$ cat src/rtl/pin_entry_ctrl.sv
// Purpose : ATM PIN keypad collector/verifier; drives the inactivity timer, counts failures, locks the card.
// Latency : Enter sampled at edge N -> CHECK; pin_ok / pin_fail visible after edge N+1.
// Backpress: none; keypad strobes are single-cycle, and keys outside ENTRY are dropped.
//
// Ports:
//   clk, rst (async, active-low)  | card_in, stored_pin, key_valid, key_code, timeout
//   timer_start, timer_restart, pin_ok, pin_fail, session_abort, card_locked,
//   attempts_left, digit_count
// Optional build macro: LOCK_RELEASE_EN (card removal exits LOCKED and reloads attempts).
module pin_entry_ctrl #(
    parameter int PIN_DIGITS   = 4,
    parameter int MAX_ATTEMPTS = 3
) (
    input  logic                    clk,
    input  logic                    rst,
    input  logic                    card_in,
    input  logic [4*PIN_DIGITS-1:0] stored_pin,
    input  logic                    key_valid,
    input  logic [3:0]              key_code,
    input  logic                    timeout,
    output logic                    timer_start,
    output logic                    timer_restart,
    output logic                    pin_ok,
    output logic                    pin_fail,
    output logic                    session_abort,
    output logic                    card_locked,
    output logic [1:0]              attempts_left,
    output logic [2:0]              digit_count
);

    localparam logic [2:0] FULL_CNT = 3'(PIN_DIGITS);
    localparam logic [1:0] MAX_ATT  = 2'(MAX_ATTEMPTS);

    typedef enum logic [2:0] {
        S_IDLE,
        S_ENTRY,
        S_CHECK,
        S_GRANTED,
        S_LOCKED
    } state_t;

    state_t                  state_q, state_d;
    logic [4*PIN_DIGITS-1:0] buf_q, buf_d, buf_ins;
    logic [2:0]              cnt_q, cnt_d;
    logic [1:0]              att_q, att_d;
    logic                    restart_q, restart_d;
    logic                    fail_q, fail_d;
    logic                    abort_q, abort_d;

    logic is_digit, is_enter, is_clear;

    assign is_digit = (key_code <= 4'd9);
    assign is_enter = (key_code == 4'hA);
    assign is_clear = (key_code == 4'hB);

    always_ff @(posedge clk or negedge rst) begin
        if (!rst) begin
            state_q   <= S_IDLE;
            buf_q     <= '0;
            cnt_q     <= '0;
            att_q     <= MAX_ATT;
            restart_q <= 1'b0;
            fail_q    <= 1'b0;
            abort_q   <= 1'b0;
        end else begin
            state_q   <= state_d;
            buf_q     <= buf_d;
            cnt_q     <= cnt_d;
            att_q     <= att_d;
            restart_q <= restart_d;
            fail_q    <= fail_d;
            abort_q   <= abort_d;
        end
    end

    always_comb begin
        // Buffer with the incoming digit dropped into slot cnt_q.
        buf_ins = buf_q;
        for (int i = 0; i < PIN_DIGITS; i++) begin
            if (cnt_q == 3'(i)) buf_ins[4*i +: 4] = key_code;
        end

        state_d   = state_q;
        buf_d     = buf_q;
        cnt_d     = cnt_q;
        att_d     = att_q;
        restart_d = 1'b0;
        fail_d    = 1'b0;
        abort_d   = 1'b0;

        case (state_q)
            S_IDLE: begin
                if (card_in) begin
                    state_d = S_ENTRY;
                    buf_d   = '0;
                    cnt_d   = '0;
                    att_d   = MAX_ATT;
                end
            end
            S_ENTRY: begin
                // Card removal beats timeout, timeout beats any key.
                if (!card_in) begin
                    state_d = S_IDLE;
                    buf_d   = '0;
                    cnt_d   = '0;
                end else if (timeout) begin
                    state_d = S_IDLE;
                    buf_d   = '0;
                    cnt_d   = '0;
                    abort_d = 1'b1;
                end else if (key_valid) begin
                    if (is_digit) begin
                        restart_d = 1'b1;
                        if (cnt_q < FULL_CNT) begin
                            buf_d = buf_ins;
                            cnt_d = cnt_q + 3'd1;
                        end
                    end else if (is_clear) begin
                        restart_d = 1'b1;
                        buf_d     = '0;
                        cnt_d     = '0;
                    end else if (is_enter) begin
                        restart_d = 1'b1;
                        if (cnt_q == FULL_CNT) state_d = S_CHECK;
                    end
                end
            end
            S_CHECK: begin
                if (!card_in) begin
                    state_d = S_IDLE;
                    buf_d   = '0;
                    cnt_d   = '0;
                end else if (buf_q == stored_pin) begin
                    state_d = S_GRANTED;
                end else begin
                    fail_d  = 1'b1;
                    att_d   = att_q - 2'd1;
                    buf_d   = '0;
                    cnt_d   = '0;
                    state_d = (att_q == 2'd1) ? S_LOCKED : S_ENTRY;
                end
            end
            S_GRANTED: begin
                if (!card_in) begin
                    state_d = S_IDLE;
                    buf_d   = '0;
                    cnt_d   = '0;
                end
            end
            S_LOCKED: begin
`ifdef LOCK_RELEASE_EN
                if (!card_in) begin
                    state_d = S_IDLE;
                    att_d   = MAX_ATT;
                end
`else
                // Only rst leaves this state.
                state_d = S_LOCKED;
`endif
            end
            default: begin
                state_d = S_IDLE;
                buf_d   = '0;
                cnt_d   = '0;
            end
        endcase
    end

    assign timer_start   = (state_q == S_ENTRY);
    assign timer_restart = restart_q;
    assign pin_ok        = (state_q == S_GRANTED);
    assign pin_fail      = fail_q;
    assign session_abort = abort_q;
    assign card_locked   = (state_q == S_LOCKED);
    assign attempts_left = att_q;
    assign digit_count   = cnt_q;

endmodule

$ cat config.mk
export PLATFORM = ihp-sg13g2
export DESIGN_NAME = pin_entry_ctrl
export DESIGN_NICKNAME = d
export VERILOG_FILES = /design/src/rtl/pin_entry_ctrl.sv
export SDC_FILE = /design/constraint.sdc
export NUM_CORES = 1
export LEC_CHECK = 0
export ABC_AREA = 0
export BUFFER_PORTS_ARGS = -buffer_cell sg13g2_buf_2
export CAP_MARGIN = 20
export CORE_ASPECT_RATIO = 0.5
export CORE_UTILIZATION = 35
export CTS_CLUSTER_SIZE = 5
export DETAILED_ROUTE_END_ITERATION = 10
export PLACE_DENSITY = 0.62
export SYNTH_ARGS = -nofsm -noshare
export SYNTH_HDL_FRONTEND = slang
export SYNTH_SLANG_ARGS = --single-unit
$ cat constraint.sdc
create_clock -name clk -period 1.2 [get_ports clk]
set_input_delay 0 -clock clk [delete_from_list [all_inputs] [get_ports clk]]
set_output_delay 0 -clock clk [all_outputs]
set_load 0.02 [all_outputs]
==> results by group, run 1 <==
Clock network
  – Clock input transition at the sequential cells of the worst setup and hold paths: 0.03 ns
  – CTS sink cnt: 27
  – Number of buffers inserted for hold repair after clock tree synthesis: 0
  – Latest clock arrival within the worst-skew pair: 0.15 ns
  – Maximum level of the CTS H-tree: 2
  – Clk root buf: buf_8
  – CTS tree: built
  – Maximum count of clock buffers along a single path: 2
  – TritonCTS buffer count: 5

Die
  – IO Pins: 36
  – Die outline area: 0.0185 sq mm
  – Floorplan core area: 0.00954 sq mm
  – Number of well taps: 0
  – Initial core utilization: 36.4%
  – Die width: 176 um
  – Die height: 105 um
  – Row count: 18

Setup path
  – Worst reg2reg path startpoint: buf_q[0]$_DFFE_PN0P_
  – CP Max Fanout: 5
  – CP max-delay cell: nand4_1
  – Data arrival time of the critical path: 1.23 ns
  – Critical Path Max Stage Delay: 0.21 ns
  – CP startpoint kind: flip-flop
  – Critical Path RT: 1.22 ns
  – CP startpoint: buf_q[0]$_DFFE_PN0P_
  – Setup slack on the worst flop-to-flop path: -0.005 ns
  – Worst path cell trace: xnor2_1 > nand4_1 > nor4_2 > buf_8 > buf_8 > nand3_1 > nand4_1
  – Length in cells of the worst reg-to-reg path: 7
  – Reg-to-reg endpoint: buf_q[2]$_DFFE_PN0P_
  – Critical setup path kind: flip-flop to flip-flop
  – Critical path capture point type: flip-flop

Pwr
  – Total leakage power: 0.352 uW
  – Total chip power: 2680 uW
  – PwrDens: 626 mW/mm^2
  – Worst voltage drop across the vdd grid: 0.00727 V

Synthesis
  – Register bit count reported by yosys: 27
  – Number of warnings issued by yosys: 1
  – Yosys top cell area share: 38.1%
  – Leading register cell type out of synthesis: dfrbpq_1
  – Library cells used by synthesis: 27
  – Gate count of the mapped netlist: 239
  – Cell area after synthesis: 0.00347 sq mm
  – Leading area contributor after synthesis: dfrbpq_1
  – Post-synthesis average cell area: 14.5 sq um
  – Synth area leaders: dfrbpq_1, nand3_1, nand4_1, xnor2_1, nand2b_1
  – Net count after synthesis: 264
  – Sequential share of the synthesized area: 38.1%

Route
  – Final wirelength: 7690 um
  – DR pass1 iterations: 4
  – Metal4 layer wire length in the routed design: 248 um
  – Sum of routed wire segments on Metal2: 4050 um
  – Average wire per standard cell: 24.0 um
  – Average vias per placed instance: 6.09
  – Remaining design rule violation count: 0
  – Detail Route Metal3 WL: 3390 um
  – Vias after detailed routing: 1,949
  – Drt initial violations: 123
  – Antenna Violating Nets Remaining: 0

STA
  – Peak Freq: 0.830 GHz
  – Finish-stage setup viols: 1
  – Layout Skew: 0.00373 ns
  – Worst slew margin relative to its limit: 90.8%
  – Actual slew at the worst max-slew pin: 0.231 ns
  – PnR worst setup slack: -0.00530 ns
  – Shortest period the worst path allows: 1.21 ns
  – Number of max-fanout violations in the final report: 0
  – Final slew viol count: 0
  – Final-report hold violation count: 0
  – Final hold slack: 0.0172 ns
  – Setup repair after global routing missed its margin: true
  – Share of the cycle needed by the critical path after routing: 100%

Cells and area
  – # diodes: 0
  – Growth of design area from synthesis to finish: 23.4%
  – Final net count: 346
  – Fillers: 602
  – Multi-input logic area: 0.00185 sq mm
  – Share of final-layout standard cells stronger than drive strength 1: 20.0%
  – Total area of sequential cells: 0.00133 sq mm

Worst hold path
  – Worst Hold Path Cells: 2
  – Worst Min Path Start: key_valid
  – Class of the most critical hold timing path: input pin to flip-flop
  – Hold worst-path end: timer_restart$_DFF_PN0_

Placement
  – Number of port buffers: 35
  – RePlAce Congestion: 0.503
  – Setup slack after placement: -0.0516 ns
  – HPWL after detailed placement: 6170 um

Run status
  – Violated checks: negative setup slack
  – Result of the run: finished with violations

GRT
  – Leftover overflow at the end of global routing: 0
  – Total track usage: 5.84%
  – Number of antenna violations at the first check in global routing: 0
  – Vias in the first global route: 2,021
  – Maximum number of pins on one net before global-route repair: 9
  – Wire length of the first global-routing pass: 12,400 um

Run
  – Count of max-cap constraint violations: 0
==> placed cells by master, fill, tap and decap left out <==
cell type	Yosys	routed
nor3_1	4	4
a21o_1	4	4
nand3b_1	9	9
nand2_2	1	1
inv_1	15	16
nor2_2	0	1
dfrbpq_1	27	25
buf_16	0	2
a22oi_1	1	1
nand2_1	10	10
nand2b_1	18	18
buf_1	2	39
and3_1	6	6
buf_4	2	1
buf_2	7	44
and2_1	4	4
nor2_1	9	8
nor2b_2	1	1
nor2b_1	8	8
or2_1	2	2
o21ai_1	13	13
nand3_1	44	44
xnor2_1	16	16
buf_8	5	10
nor4_2	1	1
and4_2	0	1
dfrbpq_2	0	2
a221oi_1	2	2
a21oi_1	3	3
nand4_1	24	24
==> power by group <==
part           switching, uW  internal (uW)
registers               44.5           1340
clock network            222            311
logic                    416            346
total                    683           2000
==> cell type report <==
type,instances,share of cell area (%)
repair buffers,91,21.1
inverters,15,1.91
flip-flops and latches,27,30.9
multi-input cells,181,43.1
clock buffers,5,2.75
clock inverters,1,0.127
==> logic make-up after synthesis <==
group,count (synthesis),synth area share (%)
AND/OR/NAND/NOR,142,39.6
buffers and inverters,31,8.83
flip-flops,27,38.1
AO/OA/AOI/OAI,23,6.79
XOR/XNOR,16,6.69
==> critical path: cells and delay by family, from the launching register on <==
kind	cells	cell delay, ns
xor+xnor	1	0.13
buf+inv	2	0.22
flops	1	0.19
simple gates	4	0.55
==> synth_stat cells, drive strengths merged, types with 3 or more instances <==
cell     n
nand2   11
a21o     4
nand4   24
xnor2   16
and3     6
a21oi    3
nand3b   9
nor2b    9
and2     4
dfrbpq  27
nor3     4
buf     16
nor2     9
inv     15
nand3   44
nand2b  18
o21ai   13
==> flip-flops by register name (all words and copies together) (netlist names) <==
name           cells
state_q            3
timer_restart      1
pin_fail           1
attempts_left      2
session_abort      1
buf_q             16
digit_count        3
==> per-layer routing <==
metal	global-route usage (%)	vias to the layer above	share of wire (%)
Metal2	14.9	875	53
Metal1	-	1026	-
Metal5	0	-	0
Metal4	0.0255	0	3.2
Metal3	9.24	48	44
==> stage by stage <==
stage | utilization, % | cell area (sq um) | setup TNS [ns] | std cells
final | 44.9 | 4290 | -0.00530 | 320
after global routing | 44.9 | 4290 | -2.49 | 320
after CTS | 44.1 | 4210 | -0.0215 | 318
after detailed placement | 42.1 | 4010 | -0.457 | 311
after global placement | 42.1 | 4010 | -0.240 | 311
after floorplan | - | 3470 | 0 | 239
==> worst max-delay path by stage <==
stage | to | slack, ns | cells past startpoint
2_1_floorplan | attempts_left[0]$_DFFE_PN1P_ | 0.02 | 6
3_3_place_gp | digit_count[2]$_DFFE_PN0P_ | -0.03 | 7
3_5_place_dp | buf_q[2]$_DFFE_PN0P_ | -0.05 | 7
4_1_cts | attempts_left[1]$_DFFE_PN1P_ | -0.01 | 7
5_1_grt | attempts_left[1]$_DFFE_PN1P_ | -0.13 | 7
6_report | buf_q[2]$_DFFE_PN0P_ | -0.005 | 7
==> timing repair <==
action	4_1_cts	5_1_grt
gates resized for setup	10	8
setup endpoints to repair	23	24
pin swaps	4	12
setup buffers	1	2
Note: power is estimated with default switching activity, not from simulation.
==> run 2, diff against run 1 <==
--- a/config.mk
+++ b/config.mk
@@ -13,6 +13,7 @@
 export CTS_CLUSTER_SIZE = 5
 export DETAILED_ROUTE_END_ITERATION = 10
 export PLACE_DENSITY = 0.62
+export SKIP_CTS_REPAIR_TIMING = 1
 export SYNTH_ARGS = -nofsm -noshare
 export SYNTH_HDL_FRONTEND = slang
 export SYNTH_SLANG_ARGS = --single-unit
==> results by group, run 2 (synthesized netlist as in run 1, its figures left out) <==
Placement
  – RePlAce Congestion: 0.503 (unchanged)
  – Number of port buffers: 35 (unchanged)
  – Placed instance area: 0.00401 sq mm (unchanged)
  – HPWL after detailed placement: 6170 um (unchanged)

Cells and area
  – Largest register FFs: 16 (unchanged)
  – Multi-input logic area: 0.00185 sq mm (about the same)
  – Highest-count cells in the layout ignoring fill and taps: nand3_1, buf_2, buf_1 (unchanged)
  – Final net count: 347 (was 346)
  – Fillers: 602 (unchanged)
  – Total area of sequential cells: 0.00133 sq mm (about the same)
  – Most common cell after layout, fill and taps aside: nand3_1
  – # diodes: 0 (unchanged)
  – Top reg by flops: buf_q (unchanged)
  – Share of final-layout standard cells stronger than drive strength 1: 21.5% (was 20.0%)
  – Post-route cell area: 0.00434 sq mm (was 0.00429 sq mm)
  – Growth of design area from synthesis to finish: 25.0% (was 23.4%)

Route
  – Detail Route Metal3 WL: 3430 um (was 3390 um)
  – Final wirelength: 7750 um (was 7690 um)
  – Metal4 layer wire length in the routed design: 207 um (was 248 um)
  – Sum of routed wire segments on Metal2: 4110 um (was 4050 um)
  – Vias after detailed routing: 1,959 (was 1,949)
  – Average wire per standard cell: 24.1 um (was 24.0 um)
  – DR pass1 iterations: 4 (unchanged)
  – Remaining design rule violation count: 0 (unchanged)
  – Antenna Violating Nets Remaining: 0 (unchanged)
  – Drt initial violations: 99 (was 123)
  – Average vias per placed instance: 6.10 (was 6.09)

Clock network
  – Maximum level of the CTS H-tree: 2 (unchanged)
  – CTS sink cnt: 27 (unchanged)
  – CTS tree: built (unchanged)
  – Maximum count of clock buffers along a single path: 2 (unchanged)
  – Latest clock arrival within the worst-skew pair: 0.15 ns (about the same)
  – TritonCTS buffer count: 5 (unchanged)
  – Clk root buf: buf_8 (unchanged)
  – Clock input transition at the sequential cells of the worst setup and hold paths: 0.03 ns (about the same)

Setup path
  – Setup slack on the worst flop-to-flop path: -0.02 ns (was -0.005 ns)
  – Critical path capture point type: flip-flop (unchanged)
  – Length in cells of the worst reg-to-reg path: 7 (unchanged)
  – Critical Path RT: 1.22 ns (about the same)
  – Critical setup path kind: flip-flop to flip-flop (unchanged)
  – Data arrival time of the critical path: 1.24 ns (was 1.23 ns)
  – CP startpoint kind: flip-flop (unchanged)
  – Crit path buf inv count: 2 (unchanged)
  – Kind of cell adding the most delay to the critical path: simple AND/OR/NAND/NOR gates (unchanged)
  – CP max-delay cell: nand4_1 (unchanged)
  – Crit. path cell count: 7 (unchanged)
  – Worst path cell trace: xnor2_1 > nand4_1 > nor4_2 > buf_8 > buf_8 > nand3_1 > nand4_1 (unchanged)
  – CP Max Fanout: 6 (was 5)
  – Critical Path Max Stage Delay: 0.21 ns (about the same)

Die
  – Number of well taps: 0 (unchanged)
  – Initial core utilization: 36.4% (unchanged)
  – IO Pins: 36 (unchanged)
  – Row count: 18 (unchanged)
  – Die width: 176 um (unchanged)
  – Die height: 105 um (unchanged)
  – Die outline area: 0.0185 sq mm (unchanged)
  – Floorplan core area: 0.00954 sq mm (unchanged)

Run status
  – Violated checks: negative setup slack (unchanged)
  – Result of the run: finished with violations (unchanged)

Worst hold path
  – Worst Hold Path Cells: 2 (unchanged)
  – Class of the most critical hold timing path: input pin to flip-flop (unchanged)

STA
  – Worst slew margin relative to its limit: 90.8% (about the same)
  – Actual slew at the worst max-slew pin: 0.231 ns (about the same)
  – Share of the cycle needed by the critical path after routing: 102% (was 100%)
  – Layout Skew: 0.00368 ns (was 0.00373 ns)
  – Setup repair after global routing missed its margin: true (unchanged)
  – Final-report hold violation count: 0 (unchanged)
  – Number of max-fanout violations in the final report: 0 (unchanged)
  – Final hold slack: 0.0151 ns (was 0.0172 ns)
  – Peak Freq: 0.819 GHz (was 0.830 GHz)
  – Finish-stage setup viols: 15 (was 1)
  – Final slew viol count: 0 (unchanged)
  – Shortest period the worst path allows: 1.22 ns (was 1.21 ns)
  – PnR worst setup slack: -0.0207 ns (was -0.00530 ns)

Run
  – Count of max-cap constraint violations: 0 (unchanged)

Pwr
  – PwrDens: 632 mW/mm^2 (was 626 mW/mm^2)
  – Worst voltage drop across the vdd grid: 0.00927 V (was 0.00727 V)
  – Total leakage power: 0.348 uW (was 0.352 uW)

GRT
  – Leftover overflow at the end of global routing: 0 (unchanged)
  – Number of antenna violations at the first check in global routing: 0 (unchanged)
  – Maximum number of pins on one net before global-route repair: 9 (unchanged)
  – Wire length of the first global-routing pass: 12,400 um (about the same)
  – Total track usage: 5.81% (was 5.84%)
  – Vias in the first global route: 2,012 (was 2,021)
[run 2: report_power, final]
| part | internal [uW] | total, uW | switching [uW] |
|---|---|---|---|
| clock | 311 | 534 | 223 |
| sequential | 1350 | 1390 | 44.9 |
| combinational | 393 | 817 | 424 |
| total | 2050 | 2740 | 692 |
[run 2: final timing paths]
check                                       from                            to
max in group asynchronous                    rst  attempts_left[1]$_DFFE_PN1P_
min                                    key_valid       timer_restart$_DFF_PN0_
max                         buf_q[0]$_DFFE_PN0P_          buf_q[2]$_DFFE_PN0P_
min in group asynchronous                    rst         buf_q[15]$_DFFE_PN0P_
max reg2reg                 buf_q[0]$_DFFE_PN0P_          buf_q[2]$_DFFE_PN0P_
min reg2reg                buf_q[15]$_DFFE_PN0P_         buf_q[15]$_DFFE_PN0P_
[run 2: stage by stage]
stage | total power, uW | setup TNS, ns | setup WS, ns | cells | util [%]
5_1_grt | 2880 | -1.92 | -0.105 | 321 | 45.5
4_1_cts | 2660 | -0.921 | -0.0755 | 317 | 43.4
3_3_place_gp | 2110 | -0.240 | -0.0297 | 311 | 42.1
2_1_floorplan | 1950 | 0 | 0.0159 | 239 | -
6_report | 2740 | -0.138 | -0.0207 | 321 | 45.5
3_5_place_dp | 2130 | -0.457 | -0.0516 | 311 | 42.1
[run 2: per-layer routing]
layer / global-route usage, % / vias up / share of wire, %
Metal2: 14.7 / 886 / 53
Metal3: 9.25 / 44 / 44
Metal4: 0.0255 / 0 / 2.7
Metal1: - / 1029 / -
Metal5: 0 / - / 0
[run 2: layout make-up]
class                      count  area share (%)
multi-input combinational    181            42.7
sequential                    27            30.7
timing repair buffer          92            21.9
clock buffer                   5            2.72
inverter                      15            1.88
clock inverter                 1           0.125
==> run 3, diff against run 2 <==
--- a/config.mk
+++ b/config.mk
@@ -13,6 +13,8 @@
 export CTS_CLUSTER_SIZE = 5
 export DETAILED_ROUTE_END_ITERATION = 10
 export PLACE_DENSITY = 0.62
+export REMOVE_ABC_BUFFERS = 1
+export SETUP_SLACK_MARGIN = 0.4
 export SKIP_CTS_REPAIR_TIMING = 1
 export SYNTH_ARGS = -nofsm -noshare
 export SYNTH_HDL_FRONTEND = slang
==> results by group, run 3 (synthesized netlist as in run 1, its figures left out) <==
Clock network
  – CTS sink cnt: 27 (unchanged)
  – Maximum count of clock buffers along a single path: 2 (unchanged)
  – CTS tree: built (unchanged)
  – Clock input transition at the sequential cells of the worst setup and hold paths: 0.03 ns (about the same)
  – Maximum level of the CTS H-tree: 2 (unchanged)
  – Clk root buf: buf_8 (unchanged)
  – TritonCTS buffer count: 5 (unchanged)
  – Latest clock arrival within the worst-skew pair: 0.14 ns (was 0.15 ns)

Pwr
  – Clock network fraction of total power: 18.8% (was 19.5%)
  – Sw Share: 25.3% (was 25.2%)
  – Worst voltage drop across the vdd grid: 0.0116 V (was 0.00927 V)
  – PwrDens: 639 mW/mm^2 (was 632 mW/mm^2)
  – Comb pwr share: 32.5% (was 29.8%)
  – Switch Pwr: 728 uW (was 692 uW)
  – Total leakage power: 0.342 uW (was 0.348 uW)
  – Register share of total power: 48.7% (was 50.8%)
  – Internal portion of total power: 2140 uW (was 2050 uW)

Route
  – Antenna Violating Nets Remaining: 0 (unchanged)
  – Average vias per placed instance: 6.06 (was 6.10)
  – Remaining design rule violation count: 0 (unchanged)
  – DR pass1 iterations: 4 (unchanged)
  – Drt initial violations: 155 (was 99)
  – Final wirelength: 7790 um (was 7750 um)
  – Average wire per standard cell: 23.8 um (was 24.1 um)
  – Vias after detailed routing: 1,980 (was 1,959)

STA
  – Setup repair after global routing missed its margin: true (unchanged)
  – Actual slew at the worst max-slew pin: 0.241 ns (was 0.231 ns)
  – Final slew viol count: 0 (unchanged)
  – Share of the cycle needed by the critical path after routing: 98.7% (was 102%)
  – Number of max-fanout violations in the final report: 0 (unchanged)
  – Finish-stage setup viols: 0 (was 15)
  – Worst slew margin relative to its limit: 90.4% (was 90.8%)
  – Final-report hold violation count: 0 (unchanged)
  – Peak Freq: 0.844 GHz (was 0.819 GHz)
  – Shortest period the worst path allows: 1.18 ns (was 1.22 ns)
  – PnR worst setup slack: 0.0154 ns (was -0.0207 ns)
  – Layout Skew: 0.00156 ns (was 0.00368 ns)

Cells and area
  – Fillers: 587 (was 602)
  – Highest-count cells in the layout ignoring fill and taps: nand3_1, buf_1, buf_2 (was nand3_1, buf_2, buf_1)
  – Post-layout util: 47.1% (was 45.5%)
  – Largest register FFs: 16 (unchanged)
  – Growth of design area from synthesis to finish: 29.4% (was 25.0%)
  – Final net count: 353 (was 347)
  – Share of final-layout standard cells stronger than drive strength 1: 25.4% (was 21.5%)
  – # diodes: 0 (unchanged)
  – Top reg by flops: buf_q (unchanged)

GRT
  – Vias in the first global route: 1,956 (was 2,012)
  – GRT Metal4 Usage: 0% (was 0.0255%)
  – Maximum number of pins on one net before global-route repair: 9 (unchanged)
  – Leftover overflow at the end of global routing: 0 (unchanged)
  – Wire length of the first global-routing pass: 12,000 um (was 12,400 um)
  – Total track usage: 5.59% (was 5.81%)
  – Metal2 track utilization from global routing: 14.2% (was 14.7%)
  – Metal3 capacity usage during global routing: 8.84% (was 9.25%)
  – Peak-usage layer in the global routing report: Metal2 (unchanged)
  – Number of antenna violations at the first check in global routing: 0 (unchanged)

Setup path
  – Critical Path RT: 1.22 ns (about the same)
  – Worst path cell trace: nor2b_2 > and3_1 > a221oi_1 > buf_4 > buf_8 > nand4_1 > nand3b_1 (was xnor2_1 > nand4_1 > nor4_2 > buf_8 > buf_8 > nand3_1 > nand4_1)
  – CP max-delay cell: a221oi_1 (was nand4_1)
  – CP startpoint kind: flip-flop (unchanged)
  – Data arrival time of the critical path: 1.20 ns (was 1.24 ns)
  – Critical Path Max Stage Delay: 0.20 ns (was 0.21 ns)
  – CP Max Fanout: 7 (was 6)
  – Critical setup path kind: flip-flop to flip-flop (unchanged)
  – Kind of cell adding the most delay to the critical path: simple AND/OR/NAND/NOR gates (unchanged)
  – Crit path buf inv count: 2 (unchanged)
  – Critical path capture point type: flip-flop (unchanged)

Die
  – Floorplan core area: 0.00954 sq mm (unchanged)
  – IO Pins: 36 (unchanged)
  – Die outline area: 0.0185 sq mm (unchanged)
  – Row count: 18 (unchanged)
  – Die height: 105 um (unchanged)
  – Die width: 176 um (unchanged)
  – Initial core utilization: 36.4% (unchanged)
  – Number of well taps: 0 (unchanged)

Worst hold path
  – Class of the most critical hold timing path: input pin to flip-flop (unchanged)

Placement
  – HPWL after detailed placement: 6050 um (was 6170 um)
  – Number of port buffers: 35 (unchanged)
  – Setup slack after placement: -0.00614 ns (was -0.0516 ns)
  – RePlAce Congestion: 0.473 (was 0.503)

Run
  – Count of max-cap constraint violations: 0 (unchanged)

Run status
  – Result of the run: finished, final reports clean (was finished with violations)
## run 3: cell types whose count changed in the layout (fill, tap and decap cells not counted), sizes merged
cell,change
buf,+6
## run 3: path summary, 6_finish.rpt
kind                                        startpoint                       to  slack (ns)  depth (start not counted)
worst min-delay path                         key_valid  timer_restart$_DFF_PN0_        0.02                          2
worst min register to register   buf_q[11]$_DFFE_PN0P_    buf_q[11]$_DFFE_PN0P_        0.35                          2
worst max register to register  state_q[0]$_DFFE_PN0P_     buf_q[7]$_DFFE_PN0P_        0.02                          7
min in group asynchronous                          rst    buf_q[11]$_DFFE_PN0P_        0.11                          1
worst max-delay path            state_q[0]$_DFFE_PN0P_     buf_q[7]$_DFFE_PN0P_        0.02                          7
max in group asynchronous                          rst     buf_q[1]$_DFFE_PN0P_        0.78                          2
## run 3: area by class of cell
class	instances	area [sq um]	share of cell area (%)
clock buffer	5	118	2.62
clock inverter	1	5.44	0.121
inverter	15	85.3	1.90
multi-input combinational	181	1880	41.8
sequential	27	1340	29.9
timing repair buffer	98	1070	23.7
## run 3: through the flow
| stage | cells | setup TNS (ns) | total power [uW] | hold WS [ns] | area, sq um |
|---|---|---|---|---|---|
| 6_report | 327 | 0 | 2870 | 0.0196 | 4490 |
| 5_1_grt | 327 | -0.676 | 3000 | 0.0181 | 4490 |
| 4_1_cts | 313 | -0.0527 | 2690 | 0.0123 | 4150 |
| 3_5_place_dp | 307 | -0.00614 | 2140 | 0.171 | 4030 |
| 3_3_place_gp | 307 | 0 | 2120 | 0.166 | 4030 |
| 2_1_floorplan | 223 | -17.18 | 1830 | 0.0905 | 3250 |
## run 3: metal layers
layer | up-vias | wire, um | share of wire, %
Metal3 | 32 | 3250 | 42
Metal2 | 908 | 4410 | 57
Metal4 | 0 | 128 | 1.6
Metal5 | - | 0 | 0
Metal1 | 1040 | - | -
## run 3: power by group through the flow
| stage | logic, uW | clock network, uW | registers [uW] |
|---|---|---|---|
| after floorplan | 405 | 0 | 1420 |
| after global placement | 724 | 0 | 1400 |
| after detailed placement | 741 | 0 | 1400 |
| after CTS | 745 | 556 | 1390 |
| after global routing | 1010 | 584 | 1410 |
| final | 933 | 539 | 1400 |
